==> src/rtl/irb_fmi_tile_agen.sv <==
// FMI RAM read-address generator for one IRB input tile across a channel range.
// Optional stall counter on perf_stall when IRB_AGEN_PERF_EN is defined.
//   state  | meaning
//   S_IDLE | waiting for start
//   S_RUN  | streaming beats, out_valid high
//   S_DONE | one-cycle done pulse
module irb_fmi_tile_agen #(
   parameter int NKX    = 3,
   parameter int NKY    = 3,
   parameter int TOX    = 7,
   parameter int TOY    = 7,
   parameter int DIM_W  = 8,
   parameter int CH_W   = 11,
   parameter int ADDR_W = 20
) (
   input  logic              clk,
   input  logic              rst,
   input  logic              start,
   input  logic              cfg_stride2,
   input  logic [DIM_W-1:0]  cfg_nix,
   input  logic [DIM_W-1:0]  cfg_niy,
   input  logic [CH_W-1:0]   cfg_ch_base,
   input  logic [CH_W-1:0]   cfg_nch,
   input  logic [DIM_W-1:0]  cfg_ox,
   input  logic [DIM_W-1:0]  cfg_oy,
   output logic              busy,
   output logic              done,
   output logic              out_valid,
   input  logic              out_ready,
   output logic [ADDR_W-1:0] out_addr,
   output logic              out_pad,
   output logic [DIM_W-1:0]  out_tx,
   output logic [DIM_W-1:0]  out_ty,
   output logic              out_last,
   output logic [31:0]       perf_stall
);

   localparam int SW = DIM_W + 2;
   localparam int HX = (NKX - 1) / 2;
   localparam int HY = (NKY - 1) / 2;
   localparam logic [DIM_W-1:0] TIX_S1 = DIM_W'(TOX - 1 + NKX);
   localparam logic [DIM_W-1:0] TIX_S2 = DIM_W'(2 * (TOX - 1) + NKX);
   localparam logic [DIM_W-1:0] TIY_S1 = DIM_W'(TOY - 1 + NKY);
   localparam logic [DIM_W-1:0] TIY_S2 = DIM_W'(2 * (TOY - 1) + NKY);

   typedef enum logic [1:0] {S_IDLE, S_RUN, S_DONE} state_t;

   state_t            state_q, state_d;
   logic [DIM_W-1:0]  nix_q, niy_q, tix_q, tiy_q;
   logic [CH_W-1:0]   nch_q;
   logic [SW-1:0]     ix0_q, iy0_q;
   logic [ADDR_W-1:0] plane_q, row_off_q;
   logic [DIM_W-1:0]  tx_q, ty_q;
   logic [CH_W-1:0]   c_q;
   logic [SW-1:0]     ix_q, iy_q;
   logic [ADDR_W-1:0] row_q, chan_q;
   logic [ADDR_W-1:0] addr_q, addr_d;
   logic              pad_q, pad_d, last_q, last_d;

   logic              load, fire, upd;
   logic [DIM_W-1:0]  k_nix, k_niy, k_tix, k_tiy;
   logic [CH_W-1:0]   k_nch;
   logic [SW-1:0]     s_ix0, s_iy0;
   logic [ADDR_W-1:0] s_plane, s_row_off, s_chan;
   logic [DIM_W-1:0]  nb_tx, nb_ty;
   logic [CH_W-1:0]   nb_c;
   logic [SW-1:0]     nb_ix, nb_iy;
   logic [ADDR_W-1:0] nb_row, nb_chan;

   function automatic logic [ADDR_W-1:0] sext(input logic [SW-1:0] v);
      return {{(ADDR_W-SW){v[SW-1]}}, v};
   endfunction

   always_comb begin
      load    = (state_q == S_IDLE) && start;
      fire    = (state_q == S_RUN) && out_ready;
      upd     = (load && (cfg_nch != '0)) || (fire && !last_q);
      state_d = state_q;

      // Start-time setup: the only multiplies; everything after is add-only.
      s_ix0     = (cfg_stride2 ? {1'b0, cfg_ox, 1'b0} : {2'b00, cfg_ox}) - SW'(HX);
      s_iy0     = (cfg_stride2 ? {1'b0, cfg_oy, 1'b0} : {2'b00, cfg_oy}) - SW'(HY);
      s_plane   = ADDR_W'(cfg_nix) * ADDR_W'(cfg_niy);
      s_row_off = sext(s_iy0) * ADDR_W'(cfg_nix);
      s_chan    = ADDR_W'(cfg_ch_base) * s_plane;

      k_nix = load ? cfg_nix : nix_q;
      k_niy = load ? cfg_niy : niy_q;
      k_tix = load ? (cfg_stride2 ? TIX_S2 : TIX_S1) : tix_q;
      k_tiy = load ? (cfg_stride2 ? TIY_S2 : TIY_S1) : tiy_q;
      k_nch = load ? cfg_nch : nch_q;

      nb_tx   = tx_q;
      nb_ty   = ty_q;
      nb_c    = c_q;
      nb_ix   = ix_q;
      nb_iy   = iy_q;
      nb_row  = row_q;
      nb_chan = chan_q;

      if (load) begin
         nb_tx   = '0;
         nb_ty   = '0;
         nb_c    = '0;
         nb_ix   = s_ix0;
         nb_iy   = s_iy0;
         nb_chan = s_chan;
         nb_row  = s_chan + s_row_off;
      end else if (fire && !last_q) begin
         if (tx_q == tix_q - DIM_W'(1)) begin
            nb_tx = '0;
            nb_ix = ix0_q;
            if (ty_q == tiy_q - DIM_W'(1)) begin
               nb_ty   = '0;
               nb_iy   = iy0_q;
               nb_c    = c_q + CH_W'(1);
               nb_chan = chan_q + plane_q;
               nb_row  = chan_q + plane_q + row_off_q;
            end else begin
               nb_ty  = ty_q + DIM_W'(1);
               nb_iy  = iy_q + SW'(1);
               nb_row = row_q + ADDR_W'(nix_q);
            end
         end else begin
            nb_tx = tx_q + DIM_W'(1);
            nb_ix = ix_q + SW'(1);
         end
      end

      pad_d  = nb_ix[SW-1] || (nb_ix >= {2'b00, k_nix}) ||
               nb_iy[SW-1] || (nb_iy >= {2'b00, k_niy});
      addr_d = pad_d ? '0 : nb_row + sext(nb_ix);
      last_d = (nb_tx == k_tix - DIM_W'(1)) && (nb_ty == k_tiy - DIM_W'(1)) &&
               (nb_c == k_nch - CH_W'(1));

      case (state_q)
         S_IDLE:  if (load) state_d = (cfg_nch == '0) ? S_DONE : S_RUN;
         S_RUN:   if (fire && last_q) state_d = S_DONE;
         S_DONE:  state_d = S_IDLE;
         default: state_d = S_IDLE;
      endcase
   end

   always_ff @(posedge clk or posedge rst) begin
      if (rst) begin
         state_q   <= S_IDLE;
         nix_q     <= '0;
         niy_q     <= '0;
         tix_q     <= '0;
         tiy_q     <= '0;
         nch_q     <= '0;
         ix0_q     <= '0;
         iy0_q     <= '0;
         plane_q   <= '0;
         row_off_q <= '0;
         tx_q      <= '0;
         ty_q      <= '0;
         c_q       <= '0;
         ix_q      <= '0;
         iy_q      <= '0;
         row_q     <= '0;
         chan_q    <= '0;
         addr_q    <= '0;
         pad_q     <= 1'b0;
         last_q    <= 1'b0;
      end else begin
         state_q <= state_d;
         if (load) begin
            nix_q     <= k_nix;
            niy_q     <= k_niy;
            tix_q     <= k_tix;
            tiy_q     <= k_tiy;
            nch_q     <= k_nch;
            ix0_q     <= s_ix0;
            iy0_q     <= s_iy0;
            plane_q   <= s_plane;
            row_off_q <= s_row_off;
         end
         if (upd) begin
            tx_q   <= nb_tx;
            ty_q   <= nb_ty;
            c_q    <= nb_c;
            ix_q   <= nb_ix;
            iy_q   <= nb_iy;
            row_q  <= nb_row;
            chan_q <= nb_chan;
            addr_q <= addr_d;
            pad_q  <= pad_d;
            last_q <= last_d;
         end
      end
   end

   // busy includes the start cycle itself so a zero-channel request still shows it.
   assign busy      = (state_q != S_IDLE) || start;
   assign done      = (state_q == S_DONE);
   assign out_valid = (state_q == S_RUN);
   assign out_addr  = addr_q;
   assign out_pad   = pad_q;
   assign out_tx    = tx_q;
   assign out_ty    = ty_q;
   assign out_last  = last_q;

`ifdef IRB_AGEN_PERF_EN
   logic [31:0] stall_q;
   always_ff @(posedge clk or posedge rst) begin
      if (rst) begin
         stall_q <= '0;
      end else if (load) begin
         stall_q <= '0;
      end else if ((state_q == S_RUN) && !out_ready && (stall_q != '1)) begin
         stall_q <= stall_q + 32'd1;
      end
   end
   assign perf_stall = stall_q;
`else
   assign perf_stall = '0;
`endif

endmodule

==> config.mk <==
export PLATFORM = ihp-sg13g2
export DESIGN_NAME = irb_fmi_tile_agen
export DESIGN_NICKNAME = d
export VERILOG_FILES = /design/src/rtl/irb_fmi_tile_agen.sv
export SDC_FILE = /design/constraint.sdc
export NUM_CORES = 1
export LEC_CHECK = 0
export CORE_MARGIN = 18
export CORE_UTILIZATION = 40
export CTS_BUF_LIST = sg13g2_buf_4
export DETAILED_ROUTE_END_ITERATION = 7
export DONT_BUFFER_PORTS = 1
export MAX_ROUTING_LAYER = Metal4
export PLACE_DENSITY = 0.51
export SETUP_SLACK_MARGIN = 0.4
export SLEW_MARGIN = 20
export SYNTH_ARGS = -nofsm -noshare
export SYNTH_HDL_FRONTEND = slang
export SYNTH_SLANG_ARGS = --single-unit
==> constraint.sdc <==
create_clock -name clk -period 7.1 [get_ports clk]
set_input_delay 1.42 -clock clk [delete_from_list [all_inputs] [get_ports clk]]
set_output_delay 1.42 -clock clk [all_outputs]
set_load 0.03 [all_outputs]
Word level (Yosys, flattened, before mapping)
Index checks and enable logic that the tools add are counted.
{"block": "totals", "romBits": 0, "word_cells": 112, "mem_count": 0, "ram_bits": 0, "ff_bits": 210, "out_inout_bits": 73, "latchBits": 0, "inputBits": 59}
{"block": "op_classes", "n_bitwise": 0, "shift": 0, "n_lt_le_gt_ge": 2, "mux": 39, "n_addsub": 17, "multipliers": 3, "div_mod_pow": 0, "reduce_logical": 22, "n_eq_ne": 9}
{"op": "$mux W20", "count": 9}
{"op": "$mux W8", "count": 11}
{"op": "$mux W10", "count": 7}
{"op": "$add A20 B20 Y20", "count": 3}
{"op": "$mux W11", "count": 5}
{"op": "$eq A8 B8 Y1", "count": 4}
{"op": "$sub A8 B1 Y8 const B", "count": 4}
{"op": "$add A10 B1 Y10 const B", "count": 2}
{"op": "$add A20 B16 Y20", "count": 1}
{"op": "$add A20 B8 Y20", "count": 1}
{"op": "$ge A10 B8 Y1", "count": 2}
{"op": "$mul A11 B16 Y20", "count": 1}
{"op": "$sub A9 B1 Y10 const B", "count": 2}
{"op": "$mul A10 B9 Y19", "count": 1}
{"op": "$mux W9", "count": 2}
{"op": "$add A8 B1 Y8 const B", "count": 2}
{"op": "$mul A8 B8 Y16", "count": 1}
{"op": "$add A11 B1 Y11 const B", "count": 1}
{"op": "$eq A11 B11 Y1", "count": 1}
{"op": "$logic_not A11 Y1", "count": 1}
{"op": "$reduce_bool A11 Y1", "count": 1}
{"op": "$sub A11 B1 Y11 const B", "count": 1}
{"op": "$reduce_bool A2 Y1", "count": 4}
{"op": "$logic_and A1 B1 Y1", "count": 7}
{"op": "other kinds (12)", "count": 18}

Depth between registers and ports, before layout
Gate-level depths: netlist of run 1.
{"block": "depth", "word_depth": 10, "depth_mapped": 49}

Worst setup path before layout of run 1
No wires, ideal clock.
{"block": "synth_timing", "path_kind": "input port to flip-flop", "startpoint": "in cfg_nix[2]", "endpoint": "reg addr_q[19], in the netlist out_addr[19]", "n_path_buf": 13, "stages": 45, "setup_slack_ns": 0.563, "setup_ns": 0.128, "t_arrival_ns": 6.409, "cell_sequence": "buf_2 > buf_4 > nand2_1 > xnor2_1 > mux2_1 > buf_1 > xnor2_1 > xnor2_1 > a21o_1 > buf_4 > a221oi_1 > buf_2 > a22oi_1 > buf_4 > buf_8 > xnor2_1 > buf_4 > a221oi_1 > [9 not listed] > a21o_1 > a221oi_1 > nor2_1 > xnor2_1 > a221oi_1 > o21ai_1 > a22oi_1 > buf_4 > nand3_1 > a21o_1 > buf_4 > a22oi_1 > xnor2_1 > a22oi_1 > buf_4 > mux2_1 > xnor2_1 > o21ai_1"}
{"block": "synth_via", "elab_chain_len": 6, "word_cells_on_any_way": 12}
{"item": "from (decl)", "line": "20", "rtl": "input logic [DIM_W-1:0] cfg_nix,"}
{"item": "$mul A8 B8 Y16 or $mux W8 (tied branches)", "line": "83, 87"}
{"item": "$mul A11 B16 Y20 or $ge A10 B8 Y1 (tied branches)", "line": "85, 130"}
{"item": "$add A20 B20 Y20 or $logic_or A1 B1 Y1 (tied branches)", "line": "108, 130"}
{"item": "$mux W20 or $logic_or A1 B1 Y1 (tied branches)", "line": "101, 130"}
{"item": "$add A20 B20 Y20 or $logic_or A1 B1 Y1 (tied branches)", "line": "132, 131"}
{"item": "$mux W20 *", "line": "132", "rtl": "addr_d = pad_d ? '0 : nb_row + sext(nb_ix);"}
{"item": "to (signal assigned)", "line": "187", "rtl": "addr_q <= addr_d;"}
{"item": "to (decl)", "line": "57", "rtl": "logic [ADDR_W-1:0] addr_q, addr_d;"}
Mark *: on every way between the ends. The rest lies on a longest branch, timed or not.
A chain may end at the register's enable or synchronous reset.

Worst setup path in the final report of run 1
{"block": "layout_timing", "startpoint": "in cfg_nix[3]", "endpoint": "reg addr_q[19], in the netlist out_addr[19]"}
The elaborated chain is that of the path after synthesis.

==> results.md, run 1 <==
- CP top delay family: XOR/XNOR gates
- Number of setup violations in the final report: 0
- Slew of the pin with the lowest slew margin: roughly 0.6 ns
- Share of cells above drive strength 1: 0.0331
- Most common cell in the netlist: sg13g2_nand2_1
- Net total in the final layout: 4,731
- Max-cap viol count: 0
- Standard-cell rows: 98
- CTS tree: built
- Clock-pin slew on the worst setup and hold paths: 0.05 ns
- CP max-delay cell: sg13g2_and4_1
- Total clock buffers created by CTS: approximately 50
- Cell at the root of the clock tree: sg13g2_buf_4
- Capture point of the worst reg-to-reg path: out_addr[18]$_DFFE_PP0P_
- Number of synthesis warnings: 1
- Critical path arrival: 6.65 ns
- Worst-case headroom to the max-slew limit: 0.754
- Antenna violations before repair: 2
- Worst stage delay on the critical path: approximately 0.25 ns
- Total cell area at the placement stage: 0.0525 mm2
- Number of top-level pins: 132
- Beginning of the worst hold path: tiy_q[6]$_DFFE_PP0P_
- Pins over their fanout limit: 0
- Effective utilization at floorplan: 0.402
- Maximum number of pins on one net before global-route repair: 50
- Count of final hold-check violations: 0
- DRT Wirelength: 133,000 um
- Final Hold Slack: 0.279 ns
- Weighted congestion at the end of routability-driven global placement: between 0.5 and 0.6
- Number of stages on the worst hold path: 1
- Type of origin of the critical path: primary input
- Core outline area: 0.138 mm2
- Final design instance area without fill: 0.0545 mm2
- Fmax: 0.158 GHz
- Synthesized netlist cell count: 4,857
- Internal reg-to-reg setup slack: 1.94 ns
- Number of global-route vias before repair: ~30,000
- First-pass iteration count of the detailed router: 5
- Commonest cells in the synthesized netlist: sg13g2_nand2_1 (613), sg13g2_o21ai_1 (580), sg13g2_buf_1 (548)
- Antenna Violating Nets Remaining: 0
- Grt ovf: 0
- Cell Area, Synth: around 0.055 mm2
- Result of the run: finished clean
- Height of the die: 408 um
- Class of the most critical setup path: in2reg
- Worst Hold End: tiy_q[6]$_DFFE_PP0P_
- DIE WIDTH: 408 um
- Nature of the critical path endpoint: flip-flop
- Synth Register Bits: 207
- Post-DP HPWL: approximately 110,000 um
- Share of the core filled with cells: 0.396
- Tap cell count: 0
- Critical register-to-register path startpoint: tix_q[2]$_DFFE_PP0P_
- Largest fanout of any net on the critical path: 28
- Sum of buffers and inverters on the critical path: 5
- Final worst path period share: 0.891
- RSZ-0062 raised after global routing: no
- Sinks on Clock Net: a little over 200
- Initial drt markers: 1,688
- Library cell with the largest summed area after synthesis: sg13g2_dfrbpq_1
- Yosys top cell area share: 0.183
- Fillcell total: 9,171
- Avg Vias per Cell: 6.55
- Worst-case clock buffer depth: 3
- Setup clock skew after layout: around 0.04 ns
- All-layer global routing usage: 0.138
- Average size of a mapped cell: 11.4 um2
- Number of pins with negative max-slew slack in the final report: 0
- Clock insertion delay at the later pin of the skew report: 0.45 ns
- Full die area: around 0.17 mm2
- Area Growth Syn to Fin: -1.65%
- Min Clock Period, post-route: ~6.3 ns
- Average routed wire per standard cell: around 28 um
- Deepest level of the CTS H-tree: 3
- Type of the worst min-delay path: reg2reg
- Total via count after detailed routing: 30,800
- Number of remaining DRC errors: 0
- Reg2Reg Depth: 31
- Ys flop type: sg13g2_dfrbpq_1
- CP most frequent cell: sg13g2_xnor2_1
- Data required time at the worst endpoint: 7.42 ns
- Sequential area share after synthesis: 0.183
- Count of unique library cells instantiated by Yosys: 37
- Wire length of the first global-routing pass: 202,000 um
- Logic depth of the worst setup path including buffers: 36
- Leading post-synthesis cells by cell area: sg13g2_dfrbpq_1 (18%), sg13g2_xnor2_1 (12%), sg13g2_o21ai_1 (9.5%)
- Number of buffers added on ports: 0
how the worst max path moves through the flow:
stage,startpoint,to,slack (ns)
global placement,cfg_nix[4],out_addr[19]$_DFFE_PP0P_,0.03
CTS,cfg_nix[3],out_addr[19]$_DFFE_PP0P_,0.45
detailed placement,cfg_nix[3],out_addr[19]$_DFFE_PP0P_,-0.03
floorplan,cfg_nix[2],out_addr[19]$_DFFE_PP0P_,0.56
global route,cfg_nix[0],out_addr[19]$_DFFE_PP0P_,0.33
finish,cfg_nix[3],out_addr[19]$_DFFE_PP0P_,0.77
placed cells by master (no fill, tap or decap), types with 11 or more instances in the layout:
master           count
sg13g2_nand3b_1     24
sg13g2_inv_2        11
sg13g2_inv_1       162
sg13g2_a221oi_1     93
sg13g2_xnor2_1     449
sg13g2_buf_4        64
sg13g2_nor2_1      356
sg13g2_nand2_1     608
sg13g2_a22oi_1     102
sg13g2_nand2b_1    106
sg13g2_xor2_1      174
sg13g2_nor4_1       30
sg13g2_buf_1       345
sg13g2_tielo        32
sg13g2_and4_1       22
sg13g2_nand3_1     167
sg13g2_nand4_1      78
sg13g2_or3_1        30
sg13g2_nor3_1      111
sg13g2_or2_1        77
sg13g2_mux2_1       93
sg13g2_a21oi_2      11
sg13g2_and3_1       45
sg13g2_buf_2        38
sg13g2_a21o_1      102
sg13g2_and2_1      139
sg13g2_nor2b_1      59
sg13g2_a21oi_1     351
sg13g2_dfrbpq_1    207
sg13g2_o21ai_1     580
sequential cells by signal, indices dropped and copies added (netlist names), 8 cells and up:
register	count
row_q	20
c_q	11
out_addr	20
row_off_q	18
ix_q	10
chan_q	20
ix0_q	10
iy_q	10
tix_q	8
out_ty	8
niy_q	8
plane_q	16
iy0_q	10
nix_q	8
nch_q	11
out_tx	8
worst reg2reg max path: cells and delay by family (launching register included):
family	cells	stage delay, ns
compound gates	15	2.49
simple gates	14	1.93
flops	1	0.28
mux	1	0.23
xor+xnor	1	0.10
layer usage:
layer / global-route usage / wire (um)
Metal2: 0.236 / 66900
Metal5: - / 0
Metal4: 0.000952 / 3960
Metal3: 0.170 / 61700
cell type report:
| type | count | area (um2) | share of cell area |
|---|---|---|---|
| Antenna cell | 1 | 5.44 | 0.0000998 |
| Clock buffer | 57 | 827 | 0.0152 |
| Clock inverter | 30 | 220 | 0.00403 |
| Inverter | 150 | 818 | 0.0150 |
| Multi-Input combinational cell | 3838 | 39300 | 0.720 |
| Sequential cell | 207 | 10100 | 0.186 |
| Tie cell | 32 | 232 | 0.00426 |
| Timing Repair Buffer | 392 | 3000 | 0.0550 |
cell families after synthesis:
family	Yosys count	synth area share
flip-flops	207	0.183
AO/OA/AOI/OAI	1239	0.222
XOR/XNOR	623	0.163
AND/OR/NAND/NOR	1882	0.290
buffers and inverters	811	0.110
multiplexers	94	0.0308
other	1	0.000131
through the flow:
| step | setup slack, ns | TNS, ns | cells |
|---|---|---|---|
| finish | 0.771 | 0 | 4707 |
| floorplan | 0.563 | 0 | 4888 |
| detailed placement | -0.0349 | -0.0349 | 4515 |
| CTS | 0.451 | 0 | 4602 |
| global placement | 0.0335 | 0 | 4515 |
| global route | 0.327 | 0 | 4707 |
repair_timing:
action                     in CTS  in global routing
setup buffers                   0                104
gates resized for setup         0                 30
hold buffers                    0                  0
setup endpoints to repair       0                 14
Power of run 1 is not shown: default switching activity piles up to over one toggle a cycle in this logic, so the estimate is an artifact.
==> run 2, diff against run 1 <==
--- a/config.mk
+++ b/config.mk
@@ -6,12 +6,12 @@
 export NUM_CORES = 1
 export LEC_CHECK = 0
 export CORE_MARGIN = 18
-export CORE_UTILIZATION = 40
+export CORE_UTILIZATION = 54
 export CTS_BUF_LIST = sg13g2_buf_4
 export DETAILED_ROUTE_END_ITERATION = 7
 export DONT_BUFFER_PORTS = 1
 export MAX_ROUTING_LAYER = Metal4
-export PLACE_DENSITY = 0.51
+export PLACE_DENSITY = 0.66
 export SETUP_SLACK_MARGIN = 0.4
 export SLEW_MARGIN = 20
 export SYNTH_ARGS = -nofsm -noshare
==> run 2 against run 1 <==
First-iteration DRC count up 17%. Fmax shrank 1.5%. Die area fell by 24%. Core utilization is 14 points higher. Clock skew grew 0.0020 ns. Global-route usage is 2.6 points higher. Largest cell class unchanged. Highest routed layer unchanged.
==> results.md, run 2 (same netlist as run 1, synthesis figures left out) <==
- Result of the run: finished clean
- Number of pins with negative max-slew slack in the final report: 0
- Max-cap viol count: 0
- Number of buffers added on ports: 0
- Antenna violations before repair: 1
- Total via count after detailed routing: between 30,000 and 40,000
- Worst-case headroom to the max-slew limit: 0.790
- Clock-pin slew on the worst setup and hold paths: 0.05 ns
- Antenna Violating Nets Remaining: 0
- Clock insertion delay at the later pin of the skew report: roughly 0.44 ns
- Final worst path period share: 0.905
- Area taken by flip-flops and latches: 0.0101 mm2
- Logic depth of the worst setup path including buffers: 36
- Most frequent standard cell in the layout excluding fill and tap cells: sg13g2_nand2_1
- Antenna Diode Count: 0
- Count of final hold-check violations: 0
- Tap cell count: 0
- End of the critical path: out_addr[19]$_DFFE_PP0P_
- Worst setup slack after layout: 0.678 ns
- Maximum number of pins on one net before global-route repair: 50
- Net total in the final layout: between 4,000 and 5,000
- Cell at the root of the clock tree: sg13g2_buf_4
- Effective utilization at floorplan: 0.546
- Number of global-route vias before repair: 28,900
- DRT Wirelength: 121,000 um
- Routed length on Metal4: 6480 um
- Number of remaining DRC errors: 0
- Sum of buffers and inverters on the critical path: 5
- Setup clock skew after layout: 0.0419 ns
- CTS tree: built
- Average routed wire per standard cell: about 26 um
- Fmax: 0.156 GHz
- First-pass iteration count of the detailed router: 5
- Sinks on Clock Net: between 200 and 250
- Post-DP HPWL: 96,100 um
- Initial drt markers: roughly 2,000
- Fillcell total: 6,274
- Beginning of the worst hold path: iy0_q[2]$_DFFE_PP0P_
- Class of the most critical setup path: in2reg
- Wire length of the first global-routing pass: 185,000 um
- Critical path arrival: 6.72 ns
- Pins over their fanout limit: 0
- Slew of the pin with the lowest slew margin: 0.528 ns
- Core outline area: 0.102 mm2
- RSZ-0062 raised after global routing: no
- Nature of the critical path endpoint: flip-flop
- Worst stage delay on the critical path: roughly 0.24 ns
- Routed wire length on Metal3: 55,300 um
- Total clock buffers created by CTS: 48
- CP top delay family: compound AO/OA/AOI/OAI gates
- Capture point of the worst reg-to-reg path: out_addr[19]$_DFFE_PP0P_
- Number of setup violations in the final report: 0
- Share of cells above drive strength 1: 0.0287
- Detailed-routing wirelength on Metal2: roughly 60,000 um
- Deepest level of the CTS H-tree: 3
- Number of stages on the worst hold path: 2
- Share of the core filled with cells: 0.533
- Origin of the worst setup path: cfg_nix[4]
- Type of origin of the critical path: primary input
- Most frequent cells in the layout: sg13g2_nand2_1 (613), sg13g2_o21ai_1 (580), sg13g2_xnor2_1 (449)
- Number of top-level pins: 132
- Avg Vias per Cell: 6.63
- Min Clock Period, post-route: 6.42 ns
- Full die area: 0.127 mm2
- DIE WIDTH: between 300 and 400 um
- Critical register-to-register path startpoint: tix_q[2]$_DFFE_PP0P_
- Worst-case clock buffer depth: 3
- Internal reg-to-reg setup slack: 1.81 ns
- Type of the worst min-delay path: reg2reg
- Data required time at the worst endpoint: 7.40 ns
- Setup WS pre-CTS: -0.123 ns
- Area Growth Syn to Fin: -2.31%
- Number of cells in the design after placement: 4,489
- Multi-input combinational cell area: 0.0393 mm2
- CP max-delay cell: sg13g2_or4_1
- CP most frequent cell: sg13g2_xnor2_1
- Reg2Reg Depth: 32
- Weighted congestion at the end of routability-driven global placement: 0.616
- Post-Layout Cell Count: 4,675
- Largest fanout of any net on the critical path: 36
- Standard-cell rows: 84
- All-layer global routing usage: 0.164
- Grt ovf: 0
- Final Hold Slack: between 0.2 and 0.3 ns
- Height of the die: between 300 and 400 um
[run 2: how the worst min path moves through the flow]
stage	slack, ns	end
after detailed placement	0.28	iy0_q[2]$_DFFE_PP0P_
after CTS	0.29	iy0_q[2]$_DFFE_PP0P_
final	0.29	iy0_q[2]$_DFFE_PP0P_
after global routing	0.30	row_off_q[11]$_DFFE_PP0P_
after floorplan	0.26	iy0_q[2]$_DFFE_PP0P_
after global placement	0.27	row_off_q[11]$_DFFE_PP0P_
[run 2: metrics by stage]
stage	TNS [ns]	cell area, um2
detailed placement	-0.222	52300
floorplan	0	55700
CTS	0	53200
global placement	0	52300
finish	0	54200
global route	0	54200
[run 2: timing repair]
| item | 4_1_cts | 5_1_grt |
|---|---|---|
| setup buffers | 4 | 107 |
| hold buffers | 0 | 0 |
| resized for setup | 0 | 17 |
| endpoints found under the setup margin | 2 | 10 |
| pin swaps | 3 | 64 |
[run 2: layout make-up]
cell class                      count  share of cell area
Inverter                          150              0.0151
Sequential cell                   207               0.187
Clock buffer                       49              0.0131
Clock inverter                     26             0.00355
Multi-Input combinational cell   3838               0.725
Tie cell                           32             0.00429
Timing Repair Buffer              373              0.0518
[run 2: metal layers]
layer / global-route usage / part of all wire
Metal2: 0.280 / 0.49
Metal3: 0.199 / 0.46
Metal5: - / 0
Metal4: 0.00436 / 0.054
[run 2: worst register-to-register path, delay by kind of cell (launching register included)]
kind / cells / stage delay, ns
muxes: 2 / 0.30
xor gates and xnor gates: 3 / 0.44
buffers and inverters: 1 / 0.21
DFF: 1 / 0.28
AOI/OAI and AO/OA: 12 / 1.78
and+or+nand+nor: 14 / 2.16
Power of run 2 is left out for the same reason.
==> run 3, diff against run 2 <==
--- a/config.mk
+++ b/config.mk
@@ -7,7 +7,6 @@
 export LEC_CHECK = 0
 export CORE_MARGIN = 18
 export CORE_UTILIZATION = 54
-export CTS_BUF_LIST = sg13g2_buf_4
 export DETAILED_ROUTE_END_ITERATION = 7
 export DONT_BUFFER_PORTS = 1
 export MAX_ROUTING_LAYER = Metal4
==> constraint.sdc (replaced) <==
create_clock -name clk -period 7.1 [get_ports clk]
set_input_delay 0.355 -clock clk [delete_from_list [all_inputs] [get_ports clk]]
set_output_delay 0.355 -clock clk [all_outputs]
set_load 0.03 [all_outputs]
==> run 3 against run 2 <==
Die area is the same. Via count shrank 2.6%. Core utilization shrank 0.79 points. Worst hold slack lost 0.034 ns. Final area shrank 1.5%. Register-to-register slack lost 0.08 ns. Setup slack gained 0.32 ns. First-iteration DRC count shrank 9.6%. Count of clock-buffer cells in the layout shrank 16. Fmax grew 5.2%. Routed wire length shrank 1.9%. Non-clock buffer count shrank 169.
==> results.md, run 3 (same netlist as run 1, synthesis figures left out) <==
- Share of cells above drive strength 1: 0.0112
- DIE WIDTH: between 300 and 400 um
- Clock-pin slew on the worst setup and hold paths: 0.02 ns
- Effective utilization at floorplan: 0.546
- CTS tree: built
- Setup WS pre-CTS: 0.736 ns
- Core outline area: 0.102 mm2
- First-pass iteration count of the detailed router: 5
- Worst-case clock buffer depth: 3
- Beginning of the worst hold path: cfg_nch[9]
- Count of final hold-check violations: 0
- Max-cap viol count: 0
- Reg2Reg Depth: 32
- Worst-case headroom to the max-slew limit: 0.776
- Sum of negative setup slack: 0 ns
- Clock insertion delay at the later pin of the skew report: roughly 0.26 ns
- Data required time at the worst endpoint: 7.23 ns
- Result of the run: finished clean
- Sum of buffers and inverters on the critical path: 2
- Detailed-routing wirelength on Metal2: 58,700 um
- Number of setup violations in the final report: 0
- Internal reg-to-reg setup slack: about 1.7 ns
- Number of global-route vias before repair: 28,800
- Area Growth Syn to Fin: -3.75%
- CP max-delay cell: sg13g2_o21ai_1
- CP top delay family: compound AO/OA/AOI/OAI gates
- Setup clock skew after layout: between 0.01 and 0.015 ns
- RSZ-0062 raised after global routing: no
- Fmax: roughly 0.16 GHz
- Critical register-to-register path startpoint: tix_q[2]$_DFFE_PP0P_
- Number of top-level pins: 132
- Grt ovf: 0
- Post-DP HPWL: roughly 95,000 um
- Pins over their fanout limit: 0
- Critical path arrival: 6.23 ns
- Largest fanout of any net on the critical path: 36
- Slew of the pin with the lowest slew margin: about 0.56 ns
- Worst setup slack after layout: around 1 ns
- Nature of the critical path endpoint: flip-flop
- Height of the die: 356 um
- Maximum number of pins on one net before global-route repair: 50
- Net total in the final layout: 4,523
- Tap cell count: 0
- Antenna Diode Count: 0
- Total via count after detailed routing: 30,200
- CP most frequent cell: sg13g2_xnor2_1
- Antenna violations before repair: 0
- Most frequent standard cell in the layout excluding fill and tap cells: sg13g2_nand2_1
- Most frequent cells in the layout: sg13g2_nand2_1 (613), sg13g2_o21ai_1 (580), sg13g2_xnor2_1 (449)
- Wire length of the first global-routing pass: 184,000 um
- Number of buffers added on ports: 0
- Origin of the worst setup path: cfg_nix[4]
- Final Hold Slack: 0.254 ns
- Type of the worst min-delay path: in2reg
- Weighted congestion at the end of routability-driven global placement: 0.607
- Final worst path period share: 0.860
- Cell at the root of the clock tree: sg13g2_buf_16
- Number of stages on the worst hold path: 1
- Average routed wire per standard cell: 26.5 um
- Class of the most critical setup path: in2reg
- Min Clock Period, post-route: approximately 6.1 ns
- Initial drt markers: 1,779
- Top Metal Used: Metal4
- Number of pins with negative max-slew slack in the final report: 0
- Routed wire length on Metal3: 55,000 um
- Fillcell total: 6,245
- Antenna Violating Nets Remaining: 0
- Worst Hold End: nch_q[9]$_DFFE_PP0P_
- Routed length on Metal4: 4690 um
- Worst stage delay on the critical path: ~0.4 ns
- Avg Vias per Cell: 6.76
- Sinks on Clock Net: 207
- Full die area: 0.127 mm2
- Standard-cell rows: 84
- Type of origin of the critical path: primary input
- Capture point of the worst reg-to-reg path: out_addr[19]$_DFFE_PP0P_
- Deepest level of the CTS H-tree: 2
- Total clock buffers created by CTS: 31
- All-layer global routing usage: 0.162
- DRT Wirelength: 118,000 um
- Number of remaining DRC errors: 0
- Share of the core filled with cells: 0.526
==> run 3: how the worst max path moves through the flow <==
stage / to / slack [ns] / cells past startpoint
2_1_floorplan: out_addr[19]$_DFFE_PP0P_ / 1.63 / 45
3_3_place_gp: out_addr[19]$_DFFE_PP0P_ / 0.86 / 32
3_5_place_dp: out_addr[19]$_DFFE_PP0P_ / 0.74 / 32
4_1_cts: out_addr[19]$_DFFE_PP0P_ / 1.04 / 32
5_1_grt: out_addr[19]$_DFFE_PP0P_ / 0.44 / 34
6_report: out_addr[19]$_DFFE_PP0P_ / 1.0 / 33
==> run 3: through the flow <==
step	std cells	instance area (um2)
final	4465	53400
after global routing	4465	53400
after CTS	4459	53300
after detailed placement	4425	51800
after global placement	4425	51800
after floorplan	4888	55700
==> run 3: layout make-up <==
cell class                 instances  area, um2  area share
timing repair buffer             204       1480      0.0278
tie                               32        232     0.00435
sequential                       207      10100       0.190
clock buffer                      33       1500      0.0281
inverter                         150        818      0.0153
multi-input combinational       3838      39200       0.734
clock inverter                     1       5.44    0.000102
==> run 3: timing repair <==
item | in CTS | in global routing
endpoints found under the setup margin | 0 | 2
setup buffers | 0 | 6
hold endpoints to repair | 0 | 0
resized for setup | 0 | 1
hold buffers | 0 | 0
==> run 3: metal layers <==
layer | vias to the layer above | track usage
Metal4 | 0 | 0.00373
Metal2 | 13900 | 0.275
Metal5 | - | -
Metal3 | 721 | 0.199
Metal1 | 15500 | -
Power of run 3 is left out for the same reason.
